===== src/rtl/uart_pkg.sv =====
// Constants shared by the UART receiver, transmitter and receive buffer.
// Also holds the saturating-counter helper used by the receive buffer.
package uart_pkg;

    localparam int unsigned BYTE_W = 8;

    // System clocks per bit period at the supported baud rates.
    localparam int unsigned CLK_COUNT_115200 = 434;
    localparam int unsigned CLK_COUNT_9600   = 5208;

    function automatic logic [BYTE_W-1:0] sat_inc(input logic [BYTE_W-1:0] val);
        return (val == {BYTE_W{1'b1}}) ? val : val + 1'b1;
    endfunction

endpackage


===== src/rtl/uart_rx_fifo_mem.sv =====
// Register-array storage for the receive buffer.
// It has one synchronous write port and one asynchronous read port, and no reset.
module uart_rx_fifo_mem #(
    parameter int unsigned ADDR_W = 4,
    parameter int unsigned DATA_W = 8
) (
    input  logic              clk_i,
    input  logic              we_i,
    input  logic [ADDR_W-1:0] waddr_i,
    input  logic [DATA_W-1:0] wdata_i,
    input  logic [ADDR_W-1:0] raddr_i,
    output logic [DATA_W-1:0] rdata_o
);

    localparam int unsigned Depth = 2 ** ADDR_W;

    logic [DATA_W-1:0] mem_q [Depth];

    always_ff @(posedge clk_i) begin
        if (we_i) begin
            mem_q[waddr_i] <= wdata_i;
        end
    end

    assign rdata_o = mem_q[raddr_i];

endmodule


===== src/rtl/uart_rx_fifo.sv =====
// First-word-fall-through receive buffer behind the UART receiver, with a sticky overflow flag.
// Optional saturating drop counter: define UART_RX_FIFO_DROP_CNT_EN.
module uart_rx_fifo
    import uart_pkg::*;
#(
    parameter int unsigned DEPTH_LOG2 = 4
) (
    input  logic                  i_clk,
    input  logic                  i_rst,
    input  logic [BYTE_W-1:0]     i_data,
    input  logic                  i_data_valid,
    output logic [BYTE_W-1:0]     o_data,
    output logic                  o_valid,
    input  logic                  i_ready,
    output logic [DEPTH_LOG2:0]   o_count,
    output logic                  o_full,
    output logic                  o_empty,
    output logic                  o_overflow,
`ifdef UART_RX_FIFO_DROP_CNT_EN
    output logic [BYTE_W-1:0]     o_drop_count,
`endif
    input  logic                  i_clear_ovf
);

    localparam int unsigned PtrW = DEPTH_LOG2 + 1;

    logic [PtrW-1:0]   wr_ptr_q, wr_ptr_d;
    logic [PtrW-1:0]   rd_ptr_q, rd_ptr_d;
    logic              ovf_q, ovf_d;
    logic              full, empty;
    logic              push, pop, drop;
    logic [BYTE_W-1:0] rdata;

    // The MSB of each pointer is a wrap bit; it tells full apart from empty.
    assign full  = (wr_ptr_q[DEPTH_LOG2] != rd_ptr_q[DEPTH_LOG2]) &&
                   (wr_ptr_q[DEPTH_LOG2-1:0] == rd_ptr_q[DEPTH_LOG2-1:0]);
    assign empty = (wr_ptr_q == rd_ptr_q);

    assign pop  = !empty && i_ready;
    assign push = i_data_valid && (!full || pop);
    assign drop = i_data_valid && full && !pop;

    always_comb begin
        wr_ptr_d = wr_ptr_q;
        rd_ptr_d = rd_ptr_q;
        if (push) begin
            wr_ptr_d = wr_ptr_q + 1'b1;
        end
        if (pop) begin
            rd_ptr_d = rd_ptr_q + 1'b1;
        end
    end

    // If a drop and a clear happen in the same cycle, the drop wins.
    always_comb begin
        ovf_d = ovf_q;
        if (i_clear_ovf) begin
            ovf_d = 1'b0;
        end
        if (drop) begin
            ovf_d = 1'b1;
        end
    end

    always_ff @(posedge i_clk or posedge i_rst) begin
        if (i_rst) begin
            wr_ptr_q <= '0;
            rd_ptr_q <= '0;
            ovf_q    <= 1'b0;
        end else begin
            wr_ptr_q <= wr_ptr_d;
            rd_ptr_q <= rd_ptr_d;
            ovf_q    <= ovf_d;
        end
    end

`ifdef UART_RX_FIFO_DROP_CNT_EN
    logic [BYTE_W-1:0] drop_cnt_q, drop_cnt_d;

    always_comb begin
        drop_cnt_d = drop_cnt_q;
        if (i_clear_ovf) begin
            drop_cnt_d = drop ? 8'd1 : 8'd0;
        end else if (drop) begin
            drop_cnt_d = sat_inc(drop_cnt_q);
        end
    end

    always_ff @(posedge i_clk or posedge i_rst) begin
        if (i_rst) begin
            drop_cnt_q <= '0;
        end else begin
            drop_cnt_q <= drop_cnt_d;
        end
    end

    assign o_drop_count = drop_cnt_q;
`endif

    uart_rx_fifo_mem #(
        .ADDR_W (DEPTH_LOG2),
        .DATA_W (BYTE_W)
    ) u_mem (
        .clk_i   (i_clk),
        .we_i    (push),
        .waddr_i (wr_ptr_q[DEPTH_LOG2-1:0]),
        .wdata_i (i_data),
        .raddr_i (rd_ptr_q[DEPTH_LOG2-1:0]),
        .rdata_o (rdata)
    );

    assign o_data     = empty ? '0 : rdata;
    assign o_valid    = !empty;
    assign o_empty    = empty;
    assign o_full     = full;
    assign o_count    = wr_ptr_q - rd_ptr_q;
    assign o_overflow = ovf_q;

endmodule


===== config.mk =====
export PLATFORM = asap7
export DESIGN_NAME = uart_rx_fifo
export DESIGN_NICKNAME = d
export VERILOG_FILES = /design/src/rtl/uart_pkg.sv /design/src/rtl/uart_rx_fifo_mem.sv /design/src/rtl/uart_rx_fifo.sv
export SDC_FILE = /design/constraint.sdc
export NUM_CORES = 1
export LEC_CHECK = 0
export BUFFER_PORTS_ARGS = -buffer_cell BUFx2_ASAP7_75t_R
export CAP_MARGIN = 0
export CORE_ASPECT_RATIO = 1.75
export CORE_MARGIN = 1
export CORE_UTILIZATION = 35
export CORNER = TC
export DETAILED_ROUTE_END_ITERATION = 10
export RECOVER_POWER = 25
export SLEW_MARGIN = 20
export SYNTH_ARGS = -nofsm -noshare
export SYNTH_HDL_FRONTEND = slang
export SYNTH_SLANG_ARGS = --single-unit

===== constraint.sdc =====
# times in ps, capacitances in fF
create_clock -name i_clk -period 1210 [get_ports i_clk]
set_input_delay 363 -clock i_clk [delete_from_list [all_inputs] [get_ports i_clk]]
set_output_delay 363 -clock i_clk [all_outputs]
set_load 3 [all_outputs]

### After elaboration in Yosys (flattened, before gate mapping)

Memory sizes are Yosys's and may differ from the RTL's.
Cells that the tools add are included.

| operators by class | value |
|---|---|
| add/subtract/negate cells | 3 |
| reductions and logical operators | 10 |
| equality and inequality tests | 3 |
| muxes and demuxes | 5 |

Operator list:

| cell | number |
|---|---|
| 5-bit by 1-bit adder with 5-bit output (second input constant) | 2 |
| 8-bit 2-to-1 mux | 1 |
| 5-bit equality test | 1 |
| 1-bit logical AND | 5 |
| 5-bit subtractor | 1 |
| 4-bit equality test | 1 |
| 1-bit 2-to-1 mux | 4 |
| 1-bit logical NOT | 3 |
| 2-bit nonzero test | 1 |
| 1-bit logical OR | 1 |
| 1-bit inequality test | 1 |

| storage, ports and cells | value |
|---|---|
| bits of input ports | 13 |
| flip-flop bits (word level) | 11 |
| memories | 1 |
| bits in writable memories | 128 |
| output and inout bits | 17 |
| logic and storage cells | 25 |

Memory list:

| name | depth | width | read ports | clocked after Yosys merged registers in | write ports | RTL line | text |
|---|---|---|---|---|---|---|---|
| u_mem.mem_q | 16 | 8 | 1 | 0 | 1 | uart_rx_fifo_mem.sv:17 | `logic [DATA_W-1:0] mem_q [Depth];` |

### Depth between registers and ports, before layout

Gate-level depths: netlist of run 1.

| depth | value |
|---|---|
| depth after elaboration | 7 |
| depth in mapped cells | 9 |
| gate-level depth less buffers | 6 |

### Cells and area by module

A second synthesis of run 1 with hierarchy kept.

| unflattened totals | value |
|---|---|
| cell total of the unflattened synthesis | 772 |
| area total of the unflattened synthesis | 101.710 µm² |

By module, submodules not included:

| module | cells an instance | times used | area an instance (µm²) | seq. area each (µm²) |
|---|---|---|---|---|
| uart_rx_fifo_mem | 694 | 1 | 90.454 | 37.325 |
| uart_rx_fifo | 78 | 1 | 11.256 | 4.170 |

### Worst setup path before layout of run 1

OpenSTA, ideal clock, no wires.

| timing path | value |
|---|---|
| kind | reg-to-output |
| from | register rd_ptr_q[1] |
| to | output o_count[4] |
| path slack | 545.3 ps |
| data arrival time | 301.7 ps |
| required time | 847.0 ps |
| cell stages (with the launch flop) | 9 |
| path buffers | 3 |
| cells stage by stage | DFFASRHQNx1 > BUFx2 > INVx1 > BUFx3 > BUFx3 > FAx1 > MAJx2 > MAJx2 > XNOR2x2 |

| on the way | value |
|---|---|
| longest elaborated chain between the ends | 1 |

Ends and longest elaborated chain:

| item | RTL line | text |
|---|---|---|
| from (decl) | uart_rx_fifo.sv:28 | `logic [PtrW-1:0] rd_ptr_q, rd_ptr_d;` |
| from (signal assigned) | uart_rx_fifo.sv:72 | `rd_ptr_q <= rd_ptr_d;` |
| 5-bit subtractor | uart_rx_fifo.sv:116 | `assign o_count = wr_ptr_q - rd_ptr_q;` |
| to (decl) | uart_rx_fifo.sv:15 | `output logic [DEPTH_LOG2:0] o_count,` |

No other way between the ends.

### Worst setup path in the final report of run 1

| timing path | value |
|---|---|
| from | register rd_ptr_q[1] |
| to | output o_data[0] |

| on the way | value |
|---|---|
| longest elaborated chain between the ends | 2 |
| elaborated cells between the ends (all ways) | 3 |
| those cells by class | eq/ne: 1; mux: 1; memory: 1 |

Ends and longest elaborated chain:

| item | RTL line | text |
|---|---|---|
| memory 16 x 8 bit or 5-bit equality test (tied branches) | -- |  |
| 8-bit 2-to-1 mux (*) | uart_rx_fifo.sv:112 | `assign o_data = empty ? '0 : rdata;` |
| to (decl) | uart_rx_fifo.sv:12 | `output logic [BYTE_W-1:0] o_data,` |

Every way passes the cells marked *; elsewhere a longest branch is shown, timed or not.

==> results of run 1 <==
==> state kept, by name, indices dropped and copies added (netlist names) <==
signal,count
u_mem.mem_q,128
rd_ptr_q,5
wr_ptr_q,5
o_overflow,1
==> final timing paths <==
| check | start | end | slack [ps] | cells after the start |
|---|---|---|---|---|
| max | rd_ptr_q[1]$_DFFE_PP0P_ | o_data[0] | 330 | 7 |
| min | rd_ptr_q[4]$_DFFE_PP0P_ | rd_ptr_q[4]$_DFFE_PP0P_ | 61 | 1 |
| max reg2reg | rd_ptr_q[0]$_DFFE_PP0P_ | u_mem.mem_q[15][5]$_DFFE_PP_ | 794 | 5 |
| min reg2reg | rd_ptr_q[4]$_DFFE_PP0P_ | rd_ptr_q[4]$_DFFE_PP0P_ | 61 | 1 |
| max in group asynchronous | i_rst | rd_ptr_q[0]$_DFFE_PP0P_ | 873 | 2 |
| min in group asynchronous | i_rst | o_overflow$_DFFE_PP0P_ | 305 | 2 |
==> power by group through the flow <==
stage / combinational, uW / clock [uW] / sequential (uW)
floorplan: 373 / 0 / 308
CTS: 395 / 209 / 317
finish: 392 / 207 / 317
detailed placement: 394 / 0 / 321
global route: 413 / 213 / 322
global placement: 393 / 0 / 321
==> critical path: stages (launching register included) <==
cell and delay, ps:
DFFASRHQNx1 54, BUFx3 50, INVx1 109, NOR2x1 73
OA211x2 61, OR4x1 38, AND3x1 21, BUFx2 26
==> per-layer routing <==
metal  vias up  share of wire
M6           0              0
M4          41          0.053
M5           0          0.022
M1        2538              -
M3         228           0.55
M7           -              0
M2        3669           0.37
==> layout make-up <==
class                      count  area (um2)  area share
clock buffer                  26        7.77      0.0698
clock inverter                 6       0.831     0.00746
inverter                      56        2.48      0.0223
multi-input combinational    511        51.0       0.458
sequential                   139        41.5       0.373
tap                          168        4.90      0.0440
tie                           11       0.481     0.00432
timing repair buffer          31        2.35      0.0211
==> logic make-up (layout without fill, tap and decap cells) <==
kind of cell,Yosys count,after routing,share of synthesized area
AO/OA/AOI/OAI,220,220,0.221
XOR/XNOR,18,18,0.0285
adder cells (fa/ha/maj),4,4,0.00639
buffers and inverters,127,119,0.117
flip-flops,139,139,0.396
other,1,11,0.000417
AND/OR/NAND/NOR,269,269,0.231
==> cells in the mapped netlist (all sizes together) <==
master / n / area [um2]
AO32: 1 / 0.117
FA: 2 / 0.408
OR3: 9 / 0.787
TIEHI: 1 / 0.0437
OA21: 138 / 14.1
DFFHQN: 128 / 37.3
AO21: 25 / 2.19
BUF: 71 / 9.84
XNOR2: 13 / 2.17
NOR2: 5 / 0.437
OR2: 9 / 0.787
OA211: 40 / 4.67
AND3: 10 / 0.875
INV: 56 / 2.48
NAND2: 204 / 17.8
OR4: 16 / 1.63
AO33: 8 / 1.17
OR5: 7 / 0.816
DFFASRHQN: 11 / 4.17
OAI21: 8 / 0.933
XOR2: 5 / 0.816
AND4: 2 / 0.204
MAJ: 2 / 0.262
AND2: 5 / 0.437
AND5: 2 / 0.408
==> metrics by stage <==
stage	util	power [uW]	hold WS [ps]	area [um2]
floorplan	-	680	58.8	105
global placement	0.348	714	61.0	103
detailed placement	0.348	715	60.7	103
CTS	0.377	922	61.1	111
global route	0.377	948	62.4	111
finish	0.377	916	61.0	111
==> impl_metrics.csv, run 1 <==
group,metric,value,unit
outcome,status,"finished, final reports clean",
power,power.share.switching,0.336,
critical_path,startpoint_type,"register",
route,wl_per_cell,2.14,um
power,internal-power,608,uW
route,ant_nets,0,
placed_design,place_inst,916,
clocking,cts_tree,"done",
grt,m4_usage,0.0220,
die,dieArea,376,um2
placed_design,io_buffers,29,
timing,slew_viol_final,0,
route,m4_length,107,um
grt,top_usage_layer,"M3",
clocking,clkTransAtPathRegs,13,ps
die,dieHeight,24.9,um
final_layout,diodes,0,
clocking,clock_sinks,139,
die,core_area,295,um2
final_layout,fill_cells,1384,
clocking,numCtsBuffers,17,
grt,grt_max_degree,79,
clocking,worstSkewPairLatency,81,ps
die,fp-row-count,84,
synth,synth_seq_cells,139,
run,max_cap_violations,0,
route,viasPerCell,6.83,
synth,yosysWarnings,1,
critical_path,worst-endpoint-required,847,ps
final_layout,final_cells,948,
clocking,holdBufCountCts,0,
synth,synth_area_per_cell,0.135,um2
timing,hold_viol,0,
power,peakVddDrop,1.79,mV
power,powerDensity,8230,nW/um2
timing,tns,0,ps
grt,grt_pass1_wl,3120,um
placed_design,dp_slack,407,ps
die,die_w,15.1,um
clocking,clock_tree.root_cell,"BUFx8",
critical_path,end_kind,"output port",
clocking,htreeDepth,4,
die,initial_core_util,0.355,
route,m2_length,756,um
power,pwr-share-clk,0.226,
placed_design,dpl.hpwl,1340,um
die,boundaryPins,30,
grt,grt_pass1_vias,5870,
timing,skew,8.60,ps
synth,ys_types,32,
power,p_sw,308,uW
timing,slew_headroom,0.371,
timing,finalCritPeriodShare,0.727,
critical_path,crit_arrival,517,ps
final_layout,syn_to_final_growth,6.14,%
timing,rsz0062_at_grt,"no",
placed_design,routabilityCongestion,0.526,
timing,setup_viol_count_final,0,
synth,syn-cell-area,105,um2
grt,use_m3,0.152,
synth,netlist_instances,778,
timing,worst_slack,330,ps
grt,grtUsagem2,0.135,
route,dr_wl_m3,1130,um
route,drc,0,
route,first_pass_iters,4,
clocking,ctsResizeCount,0,
timing,tightestPinTransition,201,ps
timing,fin_crit,880,ps
power,share_comb_of_total_power,0.428,
final_layout,layout_common_cells,"204 x NAND2x1, 138 x OA21x2, 128 x DFFHQNx1",
route,drtIter0Drc,153,
critical_path,cp_max_fo,38,
clocking,postCtsSetupBuffers,0,
final_layout,final_common_cell,"NAND2x1",
route,routed_wl,2030,um
clocking,cts_buffer_depth,2,
final_layout,layout-drive-gt1-share,0.358,
final_layout,nNetsFinal,782,
grt,grt-ovfl-total,0,
grt,grtUsageTotal,0.0682,
route,num_vias,6476,
timing,max_freq,1.14,GHz
synth,ys_seq_area_frac,0.396,
power,seq_power_share,0.346,
power,leakagePower,0.0905,uW
critical_path,crit_type,"register to output port",
min_path,hp-class,"register to register",
(Power assumes the default switching activity.)
==> run 2, diff against run 1 <==
- ABC_AREA: default -> 1
- clock period: 1210 -> 845 ps (I/O delays scaled with it)
==> impl_metrics.csv, run 2 <==
group,metric,value,unit
timing,finalCritPeriodShare,0.874,
synth,ys_seq_area_frac,0.311,
critical_path,worst-endpoint-required,592,ps
clocking,cts_tree,"done",
final_layout,largest_reg_flops,128,
grt,grtUsageTotal,0.0777,
die,core_area,377,um2
route,drc,0,
synth,yosysWarnings,1,
synth,ys_types,30,
clocking,clock_tree.root_cell,"BUFx8",
route,viasPerCell,6.80,
synth,syn-cell-area,133,um2
synth,synth_area_per_cell,0.130,um2
run,max_cap_violations,0,
timing,fin_crit,739,ps
min_path,hp-class,"register to register",
clocking,htreeDepth,4,
placed_design,io_buffers,29,
final_layout,top_regs,"u_mem.mem_q: 128 flops, rd_ptr_q: 5 flops, wr_ptr_q: 5 flops",
critical_path,startpoint_type,"register",
timing,rsz0062_at_grt,"no",
power,peakVddDrop,2.64,mV
die,initial_core_util,0.354,
synth,synth_top_cell_by_area,"DFFHQNx1",
power,leakagePower,0.103,uW
die,die_w,16.8,um
grt,top_usage_layer,"M3",
final_layout,diodes,0,
route,m4_length,114,um
critical_path,critPathTopFamily,"buffers and inverters",
timing,setup_viol_count_final,0,
clocking,clock_sinks,139,
synth,yosysMostFrequentCell,"INVx1",
placed_design,routabilityCongestion,0.575,
timing,slew_headroom,-0.374,
final_layout,nNetsFinal,1024,
final_layout,final_common_cell,"INVx1",
synth,synth_area_leaders,"DFFHQNx1 28%, NAND3x1 14%, OAI21x1 13%",
final_layout,layout_common_cells,"156 x INVx1, 149 x OAI21x1, 131 x AO21x1",
outcome,status,"complete, but fails checks",
critical_path,cp_slowest_stage_delay,95,ps
clocking,holdBufCountCts,0,
route,drtIter0Drc,113,
route,ant_nets,0,
route,first_pass_iters,3,
route,dr_wl_m3,1720,um
final_layout,largest_register,"u_mem.mem_q",
clocking,worstSkewPairLatency,80,ps
timing,hold_viol,0,
placed_design,dpl.hpwl,1960,um
die,dieArea,466,um2
power,powerDensity,9480,nW/um2
synth,ys_async_sr_fraction,0.0791,
synth,synth_ff_type,"DFFHQNx1",
die,boundaryPins,30,
synth,synth_top_area_frac,0.280,
timing,worst_slack,106,ps
critical_path,path_cells,"BUFx2, XNOR2x1, NAND2x1, NOR2x2, NAND2x1, INVx2, AOI21x1, BUFx2",
route,num_vias,8235,
route,routed_wl,2900,um
route,m2_length,1010,um
critical_path,end_kind,"output port",
timing,tns,0,ps
grt,grt_pass1_vias,7650,
grt,m4_usage,0.0148,
die,fp-row-count,95,
outcome,failed_checks,"slew limit",
critical_path,path_buf_inv,3,
timing,skew,7.42,ps
critical_path,cp_max_fo,69,
final_layout,finish.utilization,0.373,
route,wl_per_cell,2.39,um
final_layout,layout-drive-gt1-share,0.122,
clocking,numCtsBuffers,17,
grt,grtUsagem2,0.152,
grt,grt_max_degree,132,
grt,grt-ovfl-total,0,
clocking,postCtsSetupBuffers,0,
grt,use_m3,0.185,
timing,tightestPinTransition,440,ps
synth,synth_seq_cells,139,
timing,max_freq,1.35,GHz
die,dieHeight,27.8,um
placed_design,dp_slack,238,ps
critical_path,crit_arrival,485,ps
critical_path,crit_type,"register to output port",
synth,netlist_instances,1026,
synth,synthTopCellsByCount,"157 x INVx1, 149 x OAI21x1, 131 x AO21x1, 128 x DFFHQNx1, 118 x NAND3x1",
clocking,cts_buffer_depth,2,
clocking,clkTransAtPathRegs,13,ps
timing,slew_viol_final,72,
clocking,ctsResizeCount,0,
final_layout,syn_to_final_growth,5.45,%
grt,grt_pass1_wl,4420,um
critical_path,critPathSlowestCell,"BUFx2",
run 2: report_power, final:
part / switching [uW] / total [uW] / internal [uW] / leakage, uW
clock: 89.6 / 257 / 168 / 0.0107
sequential: 58.5 / 405 / 347 / 0.0311
combinational: 408 / 671 / 264 / 0.0609
total: 556 / 1330 / 778 / 0.103
run 2: cell type report:
type	instances	area [um2]
tap	190	5.54
tie	11	0.481
sequential	139	41.5
multi-input combinational	639	75.1
timing repair buffer	40	3.85
inverter	161	7.14
fill	1800	236
clock inverter	4	0.292
clock buffer	27	6.79
run 2: through the flow:
stage	std cells	hold slack, ps	cell area [um2]	total power [uW]
after CTS	1208	63.3	140	1340
after floorplan	1036	61.4	134	998
after global placement	1177	62.6	133	1080
after detailed placement	1177	63.0	133	1080
after global routing	1211	65.5	141	1380
final	1211	62.7	141	1330
run 2: layer usage:
| layer | up-vias | part of all wire |
|---|---|---|
| M7 | - | 0 |
| M6 | 0 | 0 |
| M5 | 0 | 0.020 |
| M4 | 39 | 0.039 |
| M3 | 221 | 0.59 |
| M2 | 4727 | 0.35 |
| M1 | 3248 | - |
run 2: worst reg2reg max path, stage delays in order, from the launching register on:
cell         delay (ps)
DFFASRHQNx1          61
BUFx2               114
XNOR2x1              60
NAND2x1              32
NOR2x2               19
NAND2x1              12
OAI21x1              12
BUFx2               152
BUFx24              128
OAI21x1              79
NAND2x1              19
run 2: cells by family (layout without fill, tap and decap cells):
logic type	after synthesis	after routing	synth area share
AOI/OAI and AO/OA	325	325	0.255
xor gates and xnor gates	15	15	0.0182
adders and majority gates	2	2	0.00306
buffers and inverters	247	232	0.125
DFF	139	139	0.311
other	1	11	0.000328
and+or+nand+nor	297	297	0.287
run 2: worst paths after layout:
path                                                   from                           to  slack [ps]  depth (start not counted)
worst max-delay path                rd_ptr_q[0]$_DFFE_PP0P_                    o_data[1]         106                          8
worst min-delay path            u_mem.mem_q[3][0]$_DFFE_PP_  u_mem.mem_q[3][0]$_DFFE_PP_          63                          3
worst max register to register      rd_ptr_q[0]$_DFFE_PP0P_  u_mem.mem_q[1][6]$_DFFE_PP_         140                         10
worst min register to register  u_mem.mem_q[3][0]$_DFFE_PP_  u_mem.mem_q[3][0]$_DFFE_PP_          63                          3
max in group asynchronous                             i_rst      rd_ptr_q[3]$_DFFE_PP0P_         620                          2
min in group asynchronous                             i_rst      rd_ptr_q[0]$_DFFE_PP0P_         194                          2
==> run 3, diff against run 2 <==
- PLACE_DENSITY_LB_ADDON: default -> 0.2
==> impl_metrics.csv, run 3 (same netlist as run 2, synthesis figures left out) <==
group,metric,value,unit
final_layout,top_regs,"u_mem.mem_q: 128 flops, rd_ptr_q: 5 flops, wr_ptr_q: 5 flops",
critical_path,critPathSlowestCell,"DFFASRHQNx1",
timing,fin_crit,734,ps
clocking,htreeDepth,4,
final_layout,multi_input_area,75.1,um2
clocking,cts_tree,"done",
critical_path,path_cells,"BUFx2, XNOR2x2, NAND2x1, NOR2x2, NAND2x1, INVx2, AOI21x1, BUFx2",
final_layout,fill_cells,1919,
run,max_cap_violations,0,
critical_path,startpoint_type,"register",
final_layout,layout-drive-gt1-share,0.123,
route,routed_wl,3080,um
die,initial_core_util,0.354,
power,powerDensity,9450,nW/um2
route,num_vias,8095,
clocking,numCtsBuffers,17,
final_layout,final_cells,1212,
clocking,postCtsSetupBuffers,0,
route,dr_wl_m3,1790,um
power,leakagePower,0.102,uW
critical_path,worst-endpoint-required,592,ps
route,first_pass_iters,4,
grt,grt_pass1_wl,4590,um
final_layout,layout_common_cells,"156 x INVx1, 149 x OAI21x1, 131 x AO21x1",
route,wl_per_cell,2.54,um
timing,hold_viol,0,
final_layout,diodes,0,
critical_path,r2r_cells,9,
final_layout,largest_reg_flops,128,
timing,slew_headroom,-0.360,
min_path,hp-class,"register to register",
final_layout,syn_to_final_growth,5.06,%
timing,skew,5.95,ps
final_layout,final_common_cell,"INVx1",
die,dieHeight,27.8,um
clocking,clock_tree.root_cell,"BUFx8",
placed_design,dpl.hpwl,2070,um
grt,grt-ovfl-total,0,
die,fp-row-count,95,
route,m2_length,1100,um
die,boundaryPins,30,
route,drc,0,
final_layout,nNetsFinal,1024,
timing,slew_viol_final,133,
grt,grt_pass1_vias,7723,
outcome,status,"complete, but fails checks",
outcome,failed_checks,"slew limit",
timing,setup_viol_count_final,0,
route,m4_length,100,um
timing,tns,0,ps
grt,grtUsageTotal,0.0817,
power,peakVddDrop,2.25,mV
clocking,ctsResizeCount,0,
min_path,min_path_cells,3,
placed_design,place_inst,1179,
critical_path,cp_slowest_stage_delay,115,ps
die,die_w,16.8,um
grt,grt_max_degree,70,
final_layout,largest_register,"u_mem.mem_q",
timing,finalCritPeriodShare,0.869,
route,ant_nets,0,
clocking,clkTransAtPathRegs,12,ps
timing,whs,63.1,ps
placed_design,routabilityCongestion,0.586,
route,viasPerCell,6.68,
critical_path,end_kind,"output port",
final_layout,regArea,41.5,um2
critical_path,cp_max_fo,12,
critical_path,crit_type,"register to output port",
route,drtIter0Drc,153,
timing,rsz0062_at_grt,"no",
clocking,worstSkewPairLatency,79,ps
timing,tightestPinTransition,435,ps
clocking,holdBufCountCts,0,
clocking,cts_buffer_depth,2,
die,dieArea,466,um2
critical_path,crit_arrival,480,ps
die,core_area,377,um2
placed_design,io_buffers,29,
timing,max_freq,1.36,GHz
clocking,clock_sinks,139,
==> run 3: cell types whose count changed in the layout (fill, tap and decap cells not counted), sizes merged <==
cell	change
BUF	+1
==> run 3: metrics by stage <==
step / utilization / total power [uW] / setup slack (ps) / area, um2
5_1_grt: 0.372 / 1380 / 92.1 / 140
3_3_place_gp: 0.354 / 1090 / 227 / 133
4_1_cts: 0.372 / 1340 / 139 / 140
6_report: 0.372 / 1320 / 111 / 140
3_5_place_dp: 0.354 / 1090 / 225 / 133
2_1_floorplan: - / 998 / 316 / 134
==> run 3: worst paths after layout <==
kind / from / to / slack (ps)
worst min register to register: u_mem.mem_q[7][7]$_DFFE_PP_ / u_mem.mem_q[7][7]$_DFFE_PP_ / 63
worst min-delay path: u_mem.mem_q[7][7]$_DFFE_PP_ / u_mem.mem_q[7][7]$_DFFE_PP_ / 63
worst max register to register: rd_ptr_q[2]$_DFFE_PP0P_ / u_mem.mem_q[3][5]$_DFFE_PP_ / 210
min in group asynchronous: i_rst / wr_ptr_q[4]$_DFFE_PP0P_ / 198
worst max-delay path: rd_ptr_q[2]$_DFFE_PP0P_ / o_data[1] / 111
max in group asynchronous: i_rst / rd_ptr_q[1]$_DFFE_PP0P_ / 616
==> run 3: layer usage <==
layer	track usage	up-vias	part of all wire
M3	0.193	201	0.58
M7	0	-	0
M2	0.160	4594	0.36
M4	0.0150	50	0.032
M5	0.0237	0	0.029
M1	-	3250	-
M6	0	0	0
==> run 3: layout make-up <==
class                           count  share of cell area
Multi-Input combinational cell    639               0.536
Sequential cell                   139               0.296
Timing Repair Buffer               40              0.0249
Tap cell                          190              0.0395
Clock inverter                      4             0.00208
Inverter                          161              0.0510
Clock buffer                       28              0.0473
Tie cell                           11             0.00343
==> run 3: where the power goes <==
group	leakage [uW]	switching (uW)	internal [uW]
clock	0.0104	88.6	161
sequential	0.0311	61.3	347
combinational	0.0603	409	258
total	0.102	558	766
==> run 3: worst max-delay path, delay by kind of cell, from the launching register on <==
| kind | cells | cell delay [ps] |
|---|---|---|
| buffers and inverters | 3 | 131 |
| AOI/OAI and AO/OA | 1 | 26 |
| DFF | 1 | 115 |
| xor gates and xnor gates | 1 | 47 |
| and+or+nand+nor | 3 | 75 |
